$ cat config.mk
export PLATFORM = ihp-sg13g2
export DESIGN_NAME = avalon_pkt_stats
export DESIGN_NICKNAME = d
export VERILOG_FILES = /design/src/rtl/avalon_pkt_stats_pkg.sv /design/src/rtl/avalon_pkt_stats_update.sv /design/src/rtl/avalon_pkt_stats.sv
export SDC_FILE = /design/constraint.sdc
export NUM_CORES = 1
export LEC_CHECK = 0
export ABC_AREA = 0
export BUFFER_PORTS_ARGS = -buffer_cell sg13g2_buf_2
export CELL_PAD_IN_SITES_DETAIL_PLACEMENT = 0
export CELL_PAD_IN_SITES_GLOBAL_PLACEMENT = 1
export CORE_MARGIN = 22
export CORE_UTILIZATION = 47
export CTS_BUF_LIST = sg13g2_buf_16
export DETAILED_ROUTE_END_ITERATION = 8
export PLACE_DENSITY = 0.82
export SETUP_SLACK_MARGIN = 0.3
export SLEW_MARGIN = 20
export SYNTH_ARGS = -nofsm -noshare
export SYNTH_HDL_FRONTEND = slang
export SYNTH_SLANG_ARGS = --single-unit
$ cat constraint.sdc
create_clock -name clk_i -period 1.6 [get_ports clk_i]
set_clock_uncertainty 0.05 [all_clocks]
set_input_delay 0.32 -clock clk_i [delete_from_list [all_inputs] [get_ports clk_i]]
set_output_delay 0.32 -clock clk_i [all_outputs]
set_load 0.01 [all_outputs]
$ cat src/rtl/avalon_pkt_stats_pkg.sv
// Shared types and width helpers for the Avalon-ST packet statistics block.
package avalon_pkt_stats_pkg;

   localparam int PKT_DWIDTH  = 4;
   localparam int PKT_MAX_LEN = 5;

   typedef enum logic [1:0] {
      IDLE  = 2'd0,
      ACCUM = 2'd1,
      HOLD  = 2'd2
   } state_t;

   function automatic int len_w(input int max_len);
      return $clog2(max_len + 32'd1);
   endfunction

   function automatic int sum_w(input int dw, input int max_len);
      return dw + len_w(max_len);
   endfunction

   localparam int PKT_LEN_W = len_w(PKT_MAX_LEN);
   localparam int PKT_SUM_W = sum_w(PKT_DWIDTH, PKT_MAX_LEN);

   // Record widths follow the package defaults, which the top-level parameters default to.
   typedef struct packed {
      logic [PKT_DWIDTH-1:0] min;
      logic [PKT_DWIDTH-1:0] max;
      logic [PKT_SUM_W-1:0]  sum;
      logic [PKT_LEN_W-1:0]  len;
      logic                  sorted;
      logic                  trunc;
   } stats_t;

endpackage

$ cat src/rtl/avalon_pkt_stats_update.sv
// Combinational next-accumulator: folds one data word into the running packet statistics.
module pkt_stats_update
   import avalon_pkt_stats_pkg::*;
#(
   parameter int DWIDTH      = PKT_DWIDTH,
   parameter int MAX_PKT_LEN = PKT_MAX_LEN
) (
   input  stats_t            cur_stats,
   input  logic [DWIDTH-1:0] prev,
   input  logic [DWIDTH-1:0] data,
   input  logic              first_beat,
   output stats_t            nxt_stats,
   output logic [DWIDTH-1:0] nxt_prev
);

   localparam int LEN_W = len_w(MAX_PKT_LEN);
   localparam int SUM_W = sum_w(DWIDTH, MAX_PKT_LEN);

   // Start a fresh record, fold a counted beat, or freeze and flag truncation
   always_comb begin
      nxt_stats = cur_stats;
      nxt_prev  = prev;
      if (first_beat) begin
         nxt_stats.min    = data;
         nxt_stats.max    = data;
         nxt_stats.sum    = SUM_W'(data);
         nxt_stats.len    = LEN_W'(1'b1);
         nxt_stats.sorted = 1'b1;
         nxt_stats.trunc  = 1'b0;
         nxt_prev         = data;
      end else if (cur_stats.len < LEN_W'(MAX_PKT_LEN)) begin
         nxt_stats.min    = (data < cur_stats.min) ? data : cur_stats.min;
         nxt_stats.max    = (data > cur_stats.max) ? data : cur_stats.max;
         nxt_stats.sum    = cur_stats.sum + SUM_W'(data);
         nxt_stats.len    = cur_stats.len + LEN_W'(1'b1);
         nxt_stats.sorted = cur_stats.sorted & (data >= prev);
         nxt_prev         = data;
      end else begin
         nxt_stats.trunc  = 1'b1;
      end
   end

endmodule

$ cat src/rtl/avalon_pkt_stats.sv
// Reduces one Avalon-ST packet at a time to a statistics record on a valid/ready port.
// Define STATS_ERR_CNT_EN to add err_cnt_o, a saturating protocol error counter.
module avalon_pkt_stats
   import avalon_pkt_stats_pkg::*;
#(
   parameter int  DWIDTH      = PKT_DWIDTH,
   parameter int  MAX_PKT_LEN = PKT_MAX_LEN,
   localparam int LEN_W       = len_w(MAX_PKT_LEN),
   localparam int SUM_W       = sum_w(DWIDTH, MAX_PKT_LEN)
) (
   input  logic              clk_i,
   input  logic              srst_n_i,
   input  logic [DWIDTH-1:0] snk_data_i,
   input  logic              snk_valid_i,
   input  logic              snk_startofpacket_i,
   input  logic              snk_endofpacket_i,
   output logic              snk_ready_o,
   output logic [DWIDTH-1:0] stat_min_o,
   output logic [DWIDTH-1:0] stat_max_o,
   output logic [SUM_W-1:0]  stat_sum_o,
   output logic [LEN_W-1:0]  stat_len_o,
   output logic              stat_sorted_o,
   output logic              stat_trunc_o,
   output logic              stat_valid_o,
   input  logic              stat_ready_i
`ifdef STATS_ERR_CNT_EN
   ,
   output logic [15:0]       err_cnt_o
`endif
);

   state_t            state_r;
   stats_t            acc_r;
   stats_t            stat_r;
   stats_t            upd_stats_s;
   logic [DWIDTH-1:0] prev_r;
   logic [DWIDTH-1:0] upd_prev_s;
   logic              snk_ready_r;
   logic              stat_valid_r;
   logic              accept_s;

   assign accept_s = snk_valid_i & snk_ready_r;

   pkt_stats_update #(
      .DWIDTH      (DWIDTH),
      .MAX_PKT_LEN (MAX_PKT_LEN)
   ) u_update (
      .cur_stats  (acc_r),
      .prev       (prev_r),
      .data       (snk_data_i),
      .first_beat (snk_startofpacket_i),
      .nxt_stats  (upd_stats_s),
      .nxt_prev   (upd_prev_s)
   );

   // Packet FSM with accumulators and the registered ready/result outputs
   always_ff @(posedge clk_i) begin
      if (!srst_n_i) begin
         state_r      <= IDLE;
         acc_r        <= '0;
         prev_r       <= '0;
         stat_r       <= '0;
         stat_valid_r <= 1'b0;
         snk_ready_r  <= 1'b0;
      end else begin
         case (state_r)
            IDLE, ACCUM: begin
               snk_ready_r <= 1'b1;
               // An SOP beat always (re)starts a packet; a non-SOP beat in IDLE is an orphan and dropped
               if (accept_s && (snk_startofpacket_i || (state_r == ACCUM))) begin
                  acc_r  <= upd_stats_s;
                  prev_r <= upd_prev_s;
                  if (snk_endofpacket_i) begin
                     state_r      <= HOLD;
                     stat_r       <= upd_stats_s;
                     stat_valid_r <= 1'b1;
                     snk_ready_r  <= 1'b0;
                  end else begin
                     state_r <= ACCUM;
                  end
               end
            end
            HOLD: begin
               if (stat_ready_i) begin
                  state_r      <= IDLE;
                  stat_valid_r <= 1'b0;
                  snk_ready_r  <= 1'b1;
               end
            end
            default: begin
               state_r      <= IDLE;
               stat_valid_r <= 1'b0;
               snk_ready_r  <= 1'b1;
            end
         endcase
      end
   end

   assign snk_ready_o   = snk_ready_r;
   assign stat_valid_o  = stat_valid_r;
   assign stat_min_o    = stat_r.min;
   assign stat_max_o    = stat_r.max;
   assign stat_sum_o    = stat_r.sum;
   assign stat_len_o    = stat_r.len;
   assign stat_sorted_o = stat_r.sorted;
   assign stat_trunc_o  = stat_r.trunc;

`ifdef STATS_ERR_CNT_EN
   logic        err_evt_s;
   logic [15:0] err_cnt_r;

   // One error event per cycle: orphan beat, restart on SOP, or loading a truncated result
   always_comb begin
      err_evt_s = 1'b0;
      if (accept_s) begin
         case (state_r)
            IDLE:    err_evt_s = ~snk_startofpacket_i;
            ACCUM:   err_evt_s = snk_startofpacket_i | (snk_endofpacket_i & upd_stats_s.trunc);
            default: err_evt_s = 1'b0;
         endcase
      end else begin
         err_evt_s = 1'b0;
      end
   end

   // Saturating error counter
   always_ff @(posedge clk_i) begin
      if (!srst_n_i) begin
         err_cnt_r <= 16'd0;
      end else if (err_evt_s && (err_cnt_r != 16'hFFFF)) begin
         err_cnt_r <= err_cnt_r + 16'd1;
      end
   end

   assign err_cnt_o = err_cnt_r;
`endif

endmodule

After elaboration in Yosys (flattened, before gate mapping)
Cells that the tools add are included.
Word-level totals
  bits in writable memories: 0
  output and inout port bits: 22
  latch bits: 0
  logic and storage cells: 58
  flip-flop bits (word level): 48
  memories kept: 0
  memory bits (read-only): 0
Operators by class
  equality and inequality tests: 5
  reductions and logical operators: 10
  mux-type cells: 19
  div/mod/pow operators: 0
  shifts and indexed selects: 0
  multiply operators: 0
  order comparisons: 4
  add/subtract/negate cells: 2
  bitwise operators: 2
Operators by type and width (count)
  two-way mux 20 bit: 1
  two-way mux 19 bit: 1
  two-way mux 4 bit: 4
  AND reduction 3 bit: 3
  adder 7 x 4 -> 7 bit: 1
  two-way mux 1 bit: 7
  two-way mux 2 bit: 3
  inequality test 2 bit, second input constant: 3
  >= comparator 4 bit: 1
  greater-than comparator 4 bit: 1
  < comparator 4 bit: 1
  one-hot mux 1 bit (2 select lines): 2
  one-hot mux 2 bit (2 select lines): 1
  AND reduction 2 bit: 2
  adder 3 x 1 -> 3 bit, second input constant: 1
  < comparator 3 bit, second input constant: 1
  AND 1 bit: 2
  equality test 2 x 1 -> 1 bit, second input constant: 1
  equality test 2 bit, second input constant: 1
  logical NOT 2 bit: 1
  nonzero test 2 bit: 1
  OR reduction 2 bit: 1
  logical AND 1 bit: 1
  logical OR 1 bit: 1

Logic depth before layout (Yosys ltp)
Gate-level depths: netlist of the first run.
  depth in word-level cells: 5
  mapped depth: 8
  gate-level depth less buffers: 6

By module
From an unflattened synthesis of the first run, not the netlist that was laid out.
Unflattened totals
  cell total of the unflattened synthesis: 354
  area, all modules: 5642.6 µm²
Modules (own cells, without submodules)
  avalon_pkt_stats: times used 1, sequential area each 2351.5 µm², area an instance 4104.2 µm², cells an instance 193
  pkt_stats_update: times used 1, sequential area each 0.0 µm², area an instance 1538.5 µm², cells an instance 161

Worst setup path before layout of the first run
No wires, ideal clock.
  path kind: input to register
  from: in snk_data_i[1]
  to: reg acc_r[11] (netlist name)
  data required time: 1.426 ns
  arrival: 1.221 ns
  slack: 0.205 ns
  buffers on the path: 1
  cell stages on the path: 7
  cells stage by stage: buf_8 > nor2_2 > a221oi_1 > a22oi_1 > nor3_2 > mux2_1 > a21oi_2
Between the ends
  longest elaborated chain between the ends: 3
Ends and longest elaborated chain
  start, declared: RTL line avalon_pkt_stats.sv:13  | input logic [DWIDTH-1:0] snk_data_i,
  adder 7 x 4 -> 7 bit: RTL line avalon_pkt_stats_update.sv:34  | nxt_stats.sum = cur_stats.sum + SUM_W'(data);
  two-way mux 19 bit: RTL line avalon_pkt_stats_update.sv:31  | end else if (cur_stats.len < LEN_W'(MAX_PKT_LEN)) begin
  two-way mux 20 bit: RTL line avalon_pkt_stats_update.sv:23  | if (first_beat) begin
  end signal, assigned: RTL line avalon_pkt_stats.sv:71  | acc_r <= upd_stats_s;
  end, declared: RTL line avalon_pkt_stats.sv:33  | stats_t acc_r;
Every way passes these cells.
A chain may end at the register's enable or synchronous reset.

Worst setup path in the final report of the first run
  from: in snk_data_i[0]
  to: reg acc_r[7] (netlist name)
Same word-level chain as after synthesis.

==> run_results.csv, run 1 <==
group,metric,value,unit
synth,syn_inst,338,
timing,tightest_slew,207,ps
die,die_area,22000,um2
grt,grt_pass1_wl,15100,um
synth,ys_top_cells_by_area,"dfrbpq_1, nor2_1, a21oi_1, mux2_1, o21ai_1",
final_layout,diodes,0,
worst_setup_path,startpoint_type,"primary input",
synth,yosysWarnings,1,
timing,timing.hold.ws,241,ps
timing,max_freq,0.801,GHz
place,gp_congestion,0.496,
timing,fin_crit,1250,ps
worst_setup_path,arrival,1240,ps
final_layout,final_cell_count_no_fill,453,
clock_network,clock_path_buffers,2,
power,leakagePower,0.297,uW
drt,wl_metal4,178,um
drt,metal2_length,5440,um
final_layout,layout.nets,465,
worst_setup_path,path_class,"in -> reg",
grt,grt_pass1_vias,2549,
clock_network,cts_tree,"built",
drt,routedWlPerCell,21.3,um
drt,routed_wl,9660,um
drt,dr_wl_metal3,4040,um
power,ir_drop,0.00500,V
timing,rsz0062_at_grt,"yes",
run_status,status,"finished, final reports clean",
timing,finalHoldViolCount,0,
grt,grt_overflow,0,
drt,firstDrtPassIters,4,
die,taps,0,
timing,post-route-period-util,78.0,%
synth,yosysMostFrequentCell,"dfrbpq_1",
drt,vias_per_cell,5.56,
synth,ys_seq_elements,48,
synth,ys.flop_type,"dfrbpq_1",
worst_setup_path,cp_max_fo,6,
timing,fin_setup_tns,0,ps
place,port_buffers,31,
clock_network,cts_made_buffers,9,
timing,setup_viol,0,
grt,grt_usage,6.17,%
synth,yosysSeqAreaShare,46.0,%
grt,grt_start_max_net_pins,9,
place,place.detailed.hpwl,7380,um
die,die_x,148,um
place,dp_cells,435,
synth,synth_cell_types,32,
worst_setup_path,end_kind,"register",
timing,worst_slack,351,ps
power,power,3080,uW
drt,vias,2519,
die,rows,27,
synth,synth_top_area_share,46.0,%
timing,drv_fanout,0,
drt,drc_errors,0,
worst_hold_path,hp-class,"reg -> reg",
clock_network,htree_levels,3,
place,place_ws,106,ps
run,drv_cap,0,
synth,syn_area_per_cell,15.1,um2
die,initial_core_util,48.0,%
die,dieHeight,148,um
drt,drtAntennaViolNets,0,
clock_network,cts_num_sinks,48,
grt,grt_antenna_before_repair,0,
synth,synth.top_cells.by_count,"dfrbpq_1, nor2_1, nand2_1, a21oi_1, o21ai_1",
timing,maxSlewViolCount,0,
clock_network,clk_latency,160,ps
drt,drtIter0Drc,110,
final_layout,final_layout_size_suffix_gt1_share,16.8,%
power,p_per_area,483,nW/um2
synth,synth_area_leader_cell,"dfrbpq_1",
die,core,10600,um2
clock_network,clk_pin_slew_worst_paths,20,ps
clock_network,root_buffer,"buf_16",
timing,relSlewSlack,91.8,%
die,io_pins,32,
final_layout,area_growth,25.0,%
worst_setup_path,required,1590,ps
synth,synth_area,5110,um2
[state kept, by name, summed over array words and instances, names as in the netlist]
register / flops
acc_r: 20
prev_r: 4
snk_ready_o: 1
stat_len_o: 3
stat_max_o: 4
stat_min_o: 4
stat_sorted_o: 1
stat_sum_o: 7
stat_trunc_o: 1
stat_valid_o: 1
state_r: 2
[cell families after synthesis]
family / after synthesis / synth area share, %
AO/OA/AOI/OAI: 84 / 16.2
multiplexers: 18 / 6.43
other: 1 / 0.142
buffers and inverters: 34 / 6.04
flip-flops: 48 / 46.0
AND/OR/NAND/NOR: 150 / 24.3
XOR/XNOR: 3 / 0.853
[placed cells by master (no fill, tap or decap)]
cell type	synthesis	final
nand2_2	0	4
a21o_1	2	2
or2_1	2	2
or3_1	1	1
nor2_1	47	41
buf_8	1	2
o21ai_1	30	30
tiehi	1	48
nand3b_1	2	2
xnor2_1	2	2
nor2_2	1	7
dfrbpq_1	48	45
buf_4	2	3
and2_2	0	1
a21oi_1	35	35
a22oi_1	10	10
a221oi_1	5	5
mux2_2	1	1
buf_1	16	38
inv_1	9	9
dfrbpq_2	0	3
nand2_1	36	32
buf_2	5	41
a21oi_2	2	2
nor3_1	8	8
nor3_2	2	2
mux2_1	17	17
nand3_1	15	15
nor2b_1	12	11
and3_1	1	1
and2_1	10	9
nor2b_2	0	1
nor4_1	1	1
buf_16	1	9
nand2b_1	12	12
xor2_1	1	1
[what timing repair did]
| action | in CTS | in global routing |
|---|---|---|
| resized for setup | 3 | 22 |
| hold buffers | 0 | 0 |
| endpoints found under the setup margin | 25 | 27 |
| pin swaps | 4 | 11 |
| setup buffers | 2 | 7 |
[power by group]
part | total [uW] | internal [uW] | switching [uW]
Sequential | 1690 | 1670 | 16.3
Clock | 1180 | 816 | 359
Combinational | 220 | 92.4 | 127
[critical path: stages]
cell	delay, ps
buf_2	90
a22oi_1	140
or2_1	150
mux2_1	180
a221oi_1	190
a21oi_1	110
nor2_1	60
[final timing paths]
| path | start | endpoint | slack [ps] | cells past startpoint |
|---|---|---|---|---|
| setup / recovery | snk_data_i[0] | acc_r[7] | 350 | 7 |
| hold / removal | stat_sum_o[6] | stat_sum_o[6] | 240 | 2 |
| setup reg to reg | acc_r[3] | acc_r[11] | 360 | 6 |
| hold reg to reg | stat_sum_o[6] | stat_sum_o[6] | 240 | 2 |
[routing by layer]
metal   vias up  share of wire [%]  track usage, %
Metal2     1113                 56            16.2
Metal3       34                 42            9.35
Metal4        2                1.8          0.0213
Metal1     1370                  -               -
Metal5        -               0.14               0
[metrics by stage]
stage          cell area [um2]  util, %
3_5_place_dp              5800     54.6
5_1_grt                   6380     60.0
4_1_cts                   6240     58.7
6_report                  6380     60.0
3_3_place_gp              5800     54.6
2_1_floorplan             5480        -
[cell type report]
type / instances / area (um2)
Clock buffer: 9 / 408
Multi-Input combinational cell: 255 / 2480
Inverter: 9 / 49.0
Fill cell: 585 / 4250
Timing Repair Buffer: 84 / 738
Tie cell: 48 / 348
Sequential cell: 48 / 2360
(Power assumes the default switching activity.)
==> run 2: changes to the inputs <==
--- a/config.mk
+++ b/config.mk
@@ -10,10 +10,10 @@
 export CELL_PAD_IN_SITES_DETAIL_PLACEMENT = 0
 export CELL_PAD_IN_SITES_GLOBAL_PLACEMENT = 1
 export CORE_MARGIN = 22
-export CORE_UTILIZATION = 47
+export CORE_UTILIZATION = 42
 export CTS_BUF_LIST = sg13g2_buf_16
 export DETAILED_ROUTE_END_ITERATION = 8
-export PLACE_DENSITY = 0.82
+export PLACE_DENSITY = 0.77
 export SETUP_SLACK_MARGIN = 0.3
 export SLEW_MARGIN = 20
 export SYNTH_ARGS = -nofsm -noshare
==> constraint.sdc (replaced) <==
create_clock -name clk_i -period 1.05 [get_ports clk_i]
set_clock_uncertainty 0.05 [all_clocks]
set_input_delay 0.21 -clock clk_i [delete_from_list [all_inputs] [get_ports clk_i]]
set_output_delay 0.21 -clock clk_i [all_outputs]
set_load 0.01 [all_outputs]
==> run 2 against run 1 <==
  * The flow now finishes with violations (negative setup slack)
  * Via count is 11% higher
  * Sequential share of layout area is 5.5 points lower
  * Final area is 18% higher
  * Utilization is 4.7 points higher
  * Cell count is 16% higher
  * Routed wire length is 16% higher
  * Die area is 8.3% higher
  * Sequential power is 52% higher
  * Non-clock buffer count is 64 higher
  * Combinational power is 100% higher
  * Clock-buffer cell count stayed put
  * Critical path type is now reg -> reg
  * Largest cell class unchanged
  * Largest power group unchanged
==> run_results.csv, run 2 (synthesized netlist as in run 1, its figures left out) <==
group,metric,value,unit
clock_network,clk_pin_slew_worst_paths,20,ps
timing,max_freq,0.804,GHz
place,place_ws,-306,ps
place,place.detailed.hpwl,8240,um
power,p_comb_share,9.2,%
clock_network,cts_made_buffers,9,
run_status,status,"finished, violations left",
die,taps,0,
die,io_pins,32,
timing,setup_viol,37,
worst_hold_path,worstHoldStart,"srst_n_i",
final_layout,layout.nets,529,
worst_setup_path,r2r_start,"acc_r[7]",
final_layout,fill_cells,604,
grt,grt_overflow,0,
worst_setup_path,regToRegSetupSlack,-190,ps
timing,rsz0062_at_grt,"yes",
final_layout,final_layout_size_suffix_gt1_share,32.3,%
drt,drc_errors,0,
clock_network,root_buffer,"buf_16",
clock_network,hold_buffers,0,
power,switching_share,17.4,%
drt,vias_per_cell,5.33,
drt,wl_metal4,274,um
clock_network,cts_tree,"built",
final_layout,regArea,2370,um2
power,leakagePower,0.310,uW
worst_hold_path,whs_endpoint,"stat_sum_o[0]",
final_layout,layout_commonest_cell,"buf_1",
die,core,11600,um2
grt,grt_usage,6.57,%
die,rows,28,
power,p_per_area,647,nW/um2
timing,worst_slack,-193,ps
die,initial_core_util,43.9,%
clock_network,cts_num_sinks,48,
final_layout,largest_register_ffs,20,
grt,grt_start_max_net_pins,9,
worst_setup_path,end_kind,"register",
worst_hold_path,hp-class,"in -> reg",
drt,routedWlPerCell,21.5,um
place,gp_congestion,0.501,
drt,routed_wl,11200,um
power,intPower,4030,uW
die,die_area,23800,um2
grt,grt_antenna_before_repair,0,
place,port_buffers,31,
final_layout,mostFrequentLayoutCells,"buf_1, buf_2, tiehi, dfrbpq_1",
clock_network,htree_levels,3,
worst_hold_path,hold_depth,2,
die,die_x,154,um
timing,drv_fanout,0,
worst_setup_path,cp_max_fo,4,
final_layout,area_growth,47.5,%
timing,fin_crit,1240,ps
power,power.switching,848,uW
clock_network,clock_path_buffers,2,
clock_network,clk_latency,160,ps
timing,tightest_slew,186,ps
final_layout,largest-register,"acc_r",
worst_setup_path,required,1040,ps
drt,drtAntennaViolNets,0,
worst_setup_path,startpoint_type,"register",
final_layout,multi_input_area,2700,um2
drt,drtIter0Drc,113,
drt,vias,2792,
timing,finalHoldViolCount,0,
drt,firstDrtPassIters,4,
run_status,failed_checks,"negative setup slack",
final_layout,finish.utilization,64.8,%
drt,dr_wl_metal3,4750,um
timing,post-route-period-util,118,%
power,p_seq_share,52.8,%
worst_setup_path,rr_endpoint,"acc_r[11]",
grt,grt_pass1_wl,18000,um
drt,metal2_length,6220,um
final_layout,diodes,0,
die,dieHeight,154,um
timing,relSlewSlack,92.6,%
power,clkPwrFrac,38.0,%
worst_setup_path,path_class,"reg -> reg",
worst_setup_path,arrival,1240,ps
run,drv_cap,0,
power,ir_drop,0.0168,V
worst_setup_path,rr_worst_depth,7,
worst_setup_path,crit_start,"acc_r[7]",
timing,maxSlewViolCount,0,
grt,grt_pass1_vias,2950,
run 2: changes by cell type in the layout (fill, tap and decap cells not counted), moves of 4 or more:
cell      delta
a21oi_1     -16
a21oi_2     +16
buf_1       +28
buf_2       +13
buf_8       +21
dfrbpq_1     -7
dfrbpq_2     +7
inv_1        +5
nand2_1     -14
nand2_2     +14
nor2_1      -11
nor2_2      +11
nor3_1       -4
nor3_2       +4
run 2: layer usage:
metal	global-route usage, %	part of all wire [%]
Metal3	10.2	42
Metal4	0.116	2.4
Metal5	0	0
Metal2	16.7	55
run 2: worst max path at each step:
stage / endpoint / slack (ps) / depth (start not counted)
2_1_floorplan: acc_r[11] / -210 / 7
3_3_place_gp: acc_r[11] / -270 / 8
3_5_place_dp: acc_r[11] / -310 / 8
4_1_cts: acc_r[8] / -170 / 7
5_1_grt: acc_r[11] / -290 / 7
6_report: acc_r[11] / -190 / 7
run 2: worst max-delay path, stage by stage (launching register included):
cell and delay (ps):
dfrbpq_2 200, a22oi_1 60, a221oi_1 200, a22oi_1 140, buf_4 110, nor3_2 110, mux2_1 200, a21oi_2 60
run 2: what timing repair did:
| item | CTS | global route |
|---|---|---|
| pin swaps | 38 | 32 |
| setup endpoints to repair | 50 | 51 |
| setup buffers | 12 | 13 |
| gates resized for setup | 63 | 42 |
run 2: through the flow:
step	std cells	TNS [ps]	area [um2]	total power (uW)	hold slack, ps
global placement	483	-7290	6300	2950	224
finish	524	-3680	7540	4880	218
detailed placement	483	-8040	6300	2950	238
floorplan	385	-2010	5640	2840	217
global route	524	-6800	7540	5030	213
CTS	511	-2920	7190	4870	200
run 2: layout make-up:
class	instances	area share, %
tie	48	4.62
multi-input combinational	255	35.8
clock inverter	7	0.506
sequential	48	31.4
clock buffer	9	5.42
inverter	9	0.795
timing repair buffer	148	21.4
run 2: power by group through the flow:
| stage | registers (uW) | logic (uW) | clock network [uW] |
|---|---|---|---|
| final | 2570 | 450 | 1850 |
| after global routing | 2580 | 495 | 1960 |
| after global placement | 2590 | 360 | 0 |
| after CTS | 2570 | 409 | 1890 |
| after detailed placement | 2590 | 364 | 0 |
| after floorplan | 2590 | 249 | 0 |
==> run 3: changes to the inputs <==
--- a/config.mk
+++ b/config.mk
@@ -9,7 +9,6 @@
 export BUFFER_PORTS_ARGS = -buffer_cell sg13g2_buf_2
 export CELL_PAD_IN_SITES_DETAIL_PLACEMENT = 0
 export CELL_PAD_IN_SITES_GLOBAL_PLACEMENT = 1
-export CORE_MARGIN = 22
 export CORE_UTILIZATION = 42
 export CTS_BUF_LIST = sg13g2_buf_16
 export DETAILED_ROUTE_END_ITERATION = 8
==> run 3 against run 2 <==
  * Power is 0.37% higher
  * Sequential cell count stayed put
  * The flow still finishes with violations (negative setup slack)
  * Routed wire length is 2.9% lower
  * Highest routed layer is now Metal5
  * Global-route usage is 0.50 points higher
  * Sequential power hardly changed
  * Utilization is 0.64 points higher
==> run_results.csv, run 3 (synthesized netlist as in run 1, its figures left out) <==
group,metric,value,unit
clock_network,cts_made_buffers,9,
run,drv_cap,0,
timing,fin_crit,1240,ps
drt,routed_wl,10900,um
die,dieHeight,145,um
final_layout,area_growth,49.0,%
grt,grt_pass1_wl,17200,um
timing,drv_fanout,0,
worst_setup_path,r2r_start,"acc_r[7]",
timing,post-route-period-util,118,%
grt,grt_start_max_net_pins,9,
power,switching_share,17.4,%
timing,worst_slack,-194,ps
run_status,status,"finished, violations left",
worst_setup_path,path_class,"reg -> reg",
drt,drc_errors,0,
final_layout,mostFrequentLayoutCells,"buf_1, buf_2, tiehi, dfrbpq_1, o21ai_1",
place,dp_cells,490,
timing,tightest_slew,222,ps
grt,grt.busiest_layer,"Metal2",
place,gp_congestion,0.458,
drt,vias,2840,
drt,wl_metal4,490,um
die,initial_core_util,43.9,%
final_layout,diodes,0,
run_status,failed_checks,"negative setup slack",
drt,vias_per_cell,5.33,
drt,drtIter0Drc,129,
drt,firstDrtPassIters,4,
grt,grt_pass1_vias,2893,
worst_setup_path,crit_end,"acc_r[11]",
timing,finalHoldViolCount,0,
die,rows,28,
die,die_area,21100,um2
final_layout,layout_commonest_cell,"buf_1",
drt,drtAntennaViolNets,0,
worst_setup_path,required,1040,ps
die,die_x,145,um
drt,dr_wl_metal3,4660,um
die,io_pins,32,
grt,metal4_usage,0,%
die,taps,0,
power,p_comb_share,9.6,%
worst_setup_path,end_kind,"register",
clock_network,cts_num_sinks,48,
place,place.detailed.hpwl,7970,um
power,intPower,4040,uW
power,p_per_area,643,nW/um2
power,p_seq_share,52.5,%
timing,setup_viol,36,
worst_setup_path,rr_endpoint,"acc_r[11]",
final_layout,multi_input_area,2720,um2
timing,maxSlewViolCount,0,
place,port_buffers,31,
worst_setup_path,rr_worst_depth,7,
clock_network,cts_tree,"built",
final_layout,regArea,2370,um2
clock_network,clk_latency,160,ps
final_layout,largest-register,"acc_r",
power,leakagePower,0.299,uW
place,place_ws,-319,ps
worst_setup_path,cp_max_fo,4,
worst_hold_path,hp-class,"in -> reg",
grt,grt_antenna_before_repair,0,
timing,rsz0062_at_grt,"yes",
grt,gr-usage-metal2,18.2,%
die,core,11600,um2
grt,metal3_usage,10.9,%
worst_setup_path,startpoint_type,"register",
final_layout,final_layout_size_suffix_gt1_share,31.5,%
final_layout,final_cell_count_no_fill,533,
clock_network,hold_buffers,0,
power,clkPwrFrac,37.9,%
drt,metal2_length,5730,um
timing,max_freq,0.804,GHz
final_layout,layout.nets,538,
final_layout,fill_cells,622,
worst_setup_path,regToRegSetupSlack,-190,ps
grt,grt_overflow,0,
clock_network,clk_pin_slew_worst_paths,20,ps
power,ir_drop,0.00795,V
final_layout,largest_register_ffs,20,
worst_setup_path,arrival,1240,ps
clock_network,root_buffer,"buf_16",
power,power.switching,853,uW
clock_network,clock_path_buffers,2,
drt,routedWlPerCell,20.5,um
worst_setup_path,crit_start,"acc_r[7]",
grt,grt_usage,7.07,%
clock_network,htree_levels,3,
timing,relSlewSlack,91.1,%
==> run 3: changes by cell type in the layout (fill, tap and decap cells not counted), moves of 2 or more <==
cell / delta
nor2_1: -2
buf_1: +13
a21oi_2: +2
a21oi_1: -2
nor2_2: +2
buf_2: -4
==> run 3: through the flow <==
| step | utilization (%) | power [uW] | TNS, ps | hold slack (ps) | instance area [um2] |
|---|---|---|---|---|---|
| final | 65.4 | 4890 | -4330 | 228 | 7610 |
| after global routing | 65.4 | 5030 | -7520 | 233 | 7610 |
| after CTS | 62.9 | 4890 | -2880 | 211 | 7320 |
| after detailed placement | 54.9 | 2960 | -7870 | 229 | 6380 |
| after global placement | 54.9 | 2960 | -7190 | 226 | 6380 |
| after floorplan | - | 2840 | -2010 | 217 | 5640 |
==> run 3: worst max-delay path: stages, from the launching register on <==
cell      delay (ps)
dfrbpq_2         200
nand2_2           50
a221oi_1         200
a22oi_1          140
buf_4            120
nor3_2           110
mux2_1           190
a21oi_2           50
==> run 3: timing repair <==
item                                    CTS  global route
pin swaps                                39            25
setup buffers                            18             9
endpoints found under the setup margin   51            50
resized for setup                        65            34
==> run 3: how the worst min path moves through the flow <==
stage / depth (start not counted) / end / slack, ps / start
finish: 3 / acc_r[11] / 230 / srst_n_i
global route: 3 / state_r[0] / 230 / snk_endofpacket_i
CTS: 3 / acc_r[11] / 210 / srst_n_i
detailed placement: 2 / stat_sum_o[4] / 230 / stat_sum_o[4]
global placement: 2 / stat_sum_o[4] / 230 / stat_sum_o[4]
floorplan: 2 / acc_r[0] / 220 / acc_r[0]
==> run 3: layout make-up <==
type	count	share of cell area, %
clock inverter	7	0.501
clock buffer	9	5.36
inverter	9	0.787
tie	48	4.58
sequential	48	31.1
timing repair buffer	157	21.9
multi-input combinational	255	35.8
==> run 3: power by group through the flow <==
stage                     Combinational (uW)  Clock, uW  Sequential [uW]
after floorplan                          249          0             2590
after global routing                     518       1940             2570
after CTS                                433       1890             2570
after global placement                   372          0             2590
after detailed placement                 375          0             2590
final                                    471       1850             2570
==> run 3: routing by layer <==
layer   part of all wire [%]  vias up
Metal5                  0.36        -
Metal4                   4.5        2
Metal3                    43       62
Metal2                    53     1250
Metal1                     -     1526
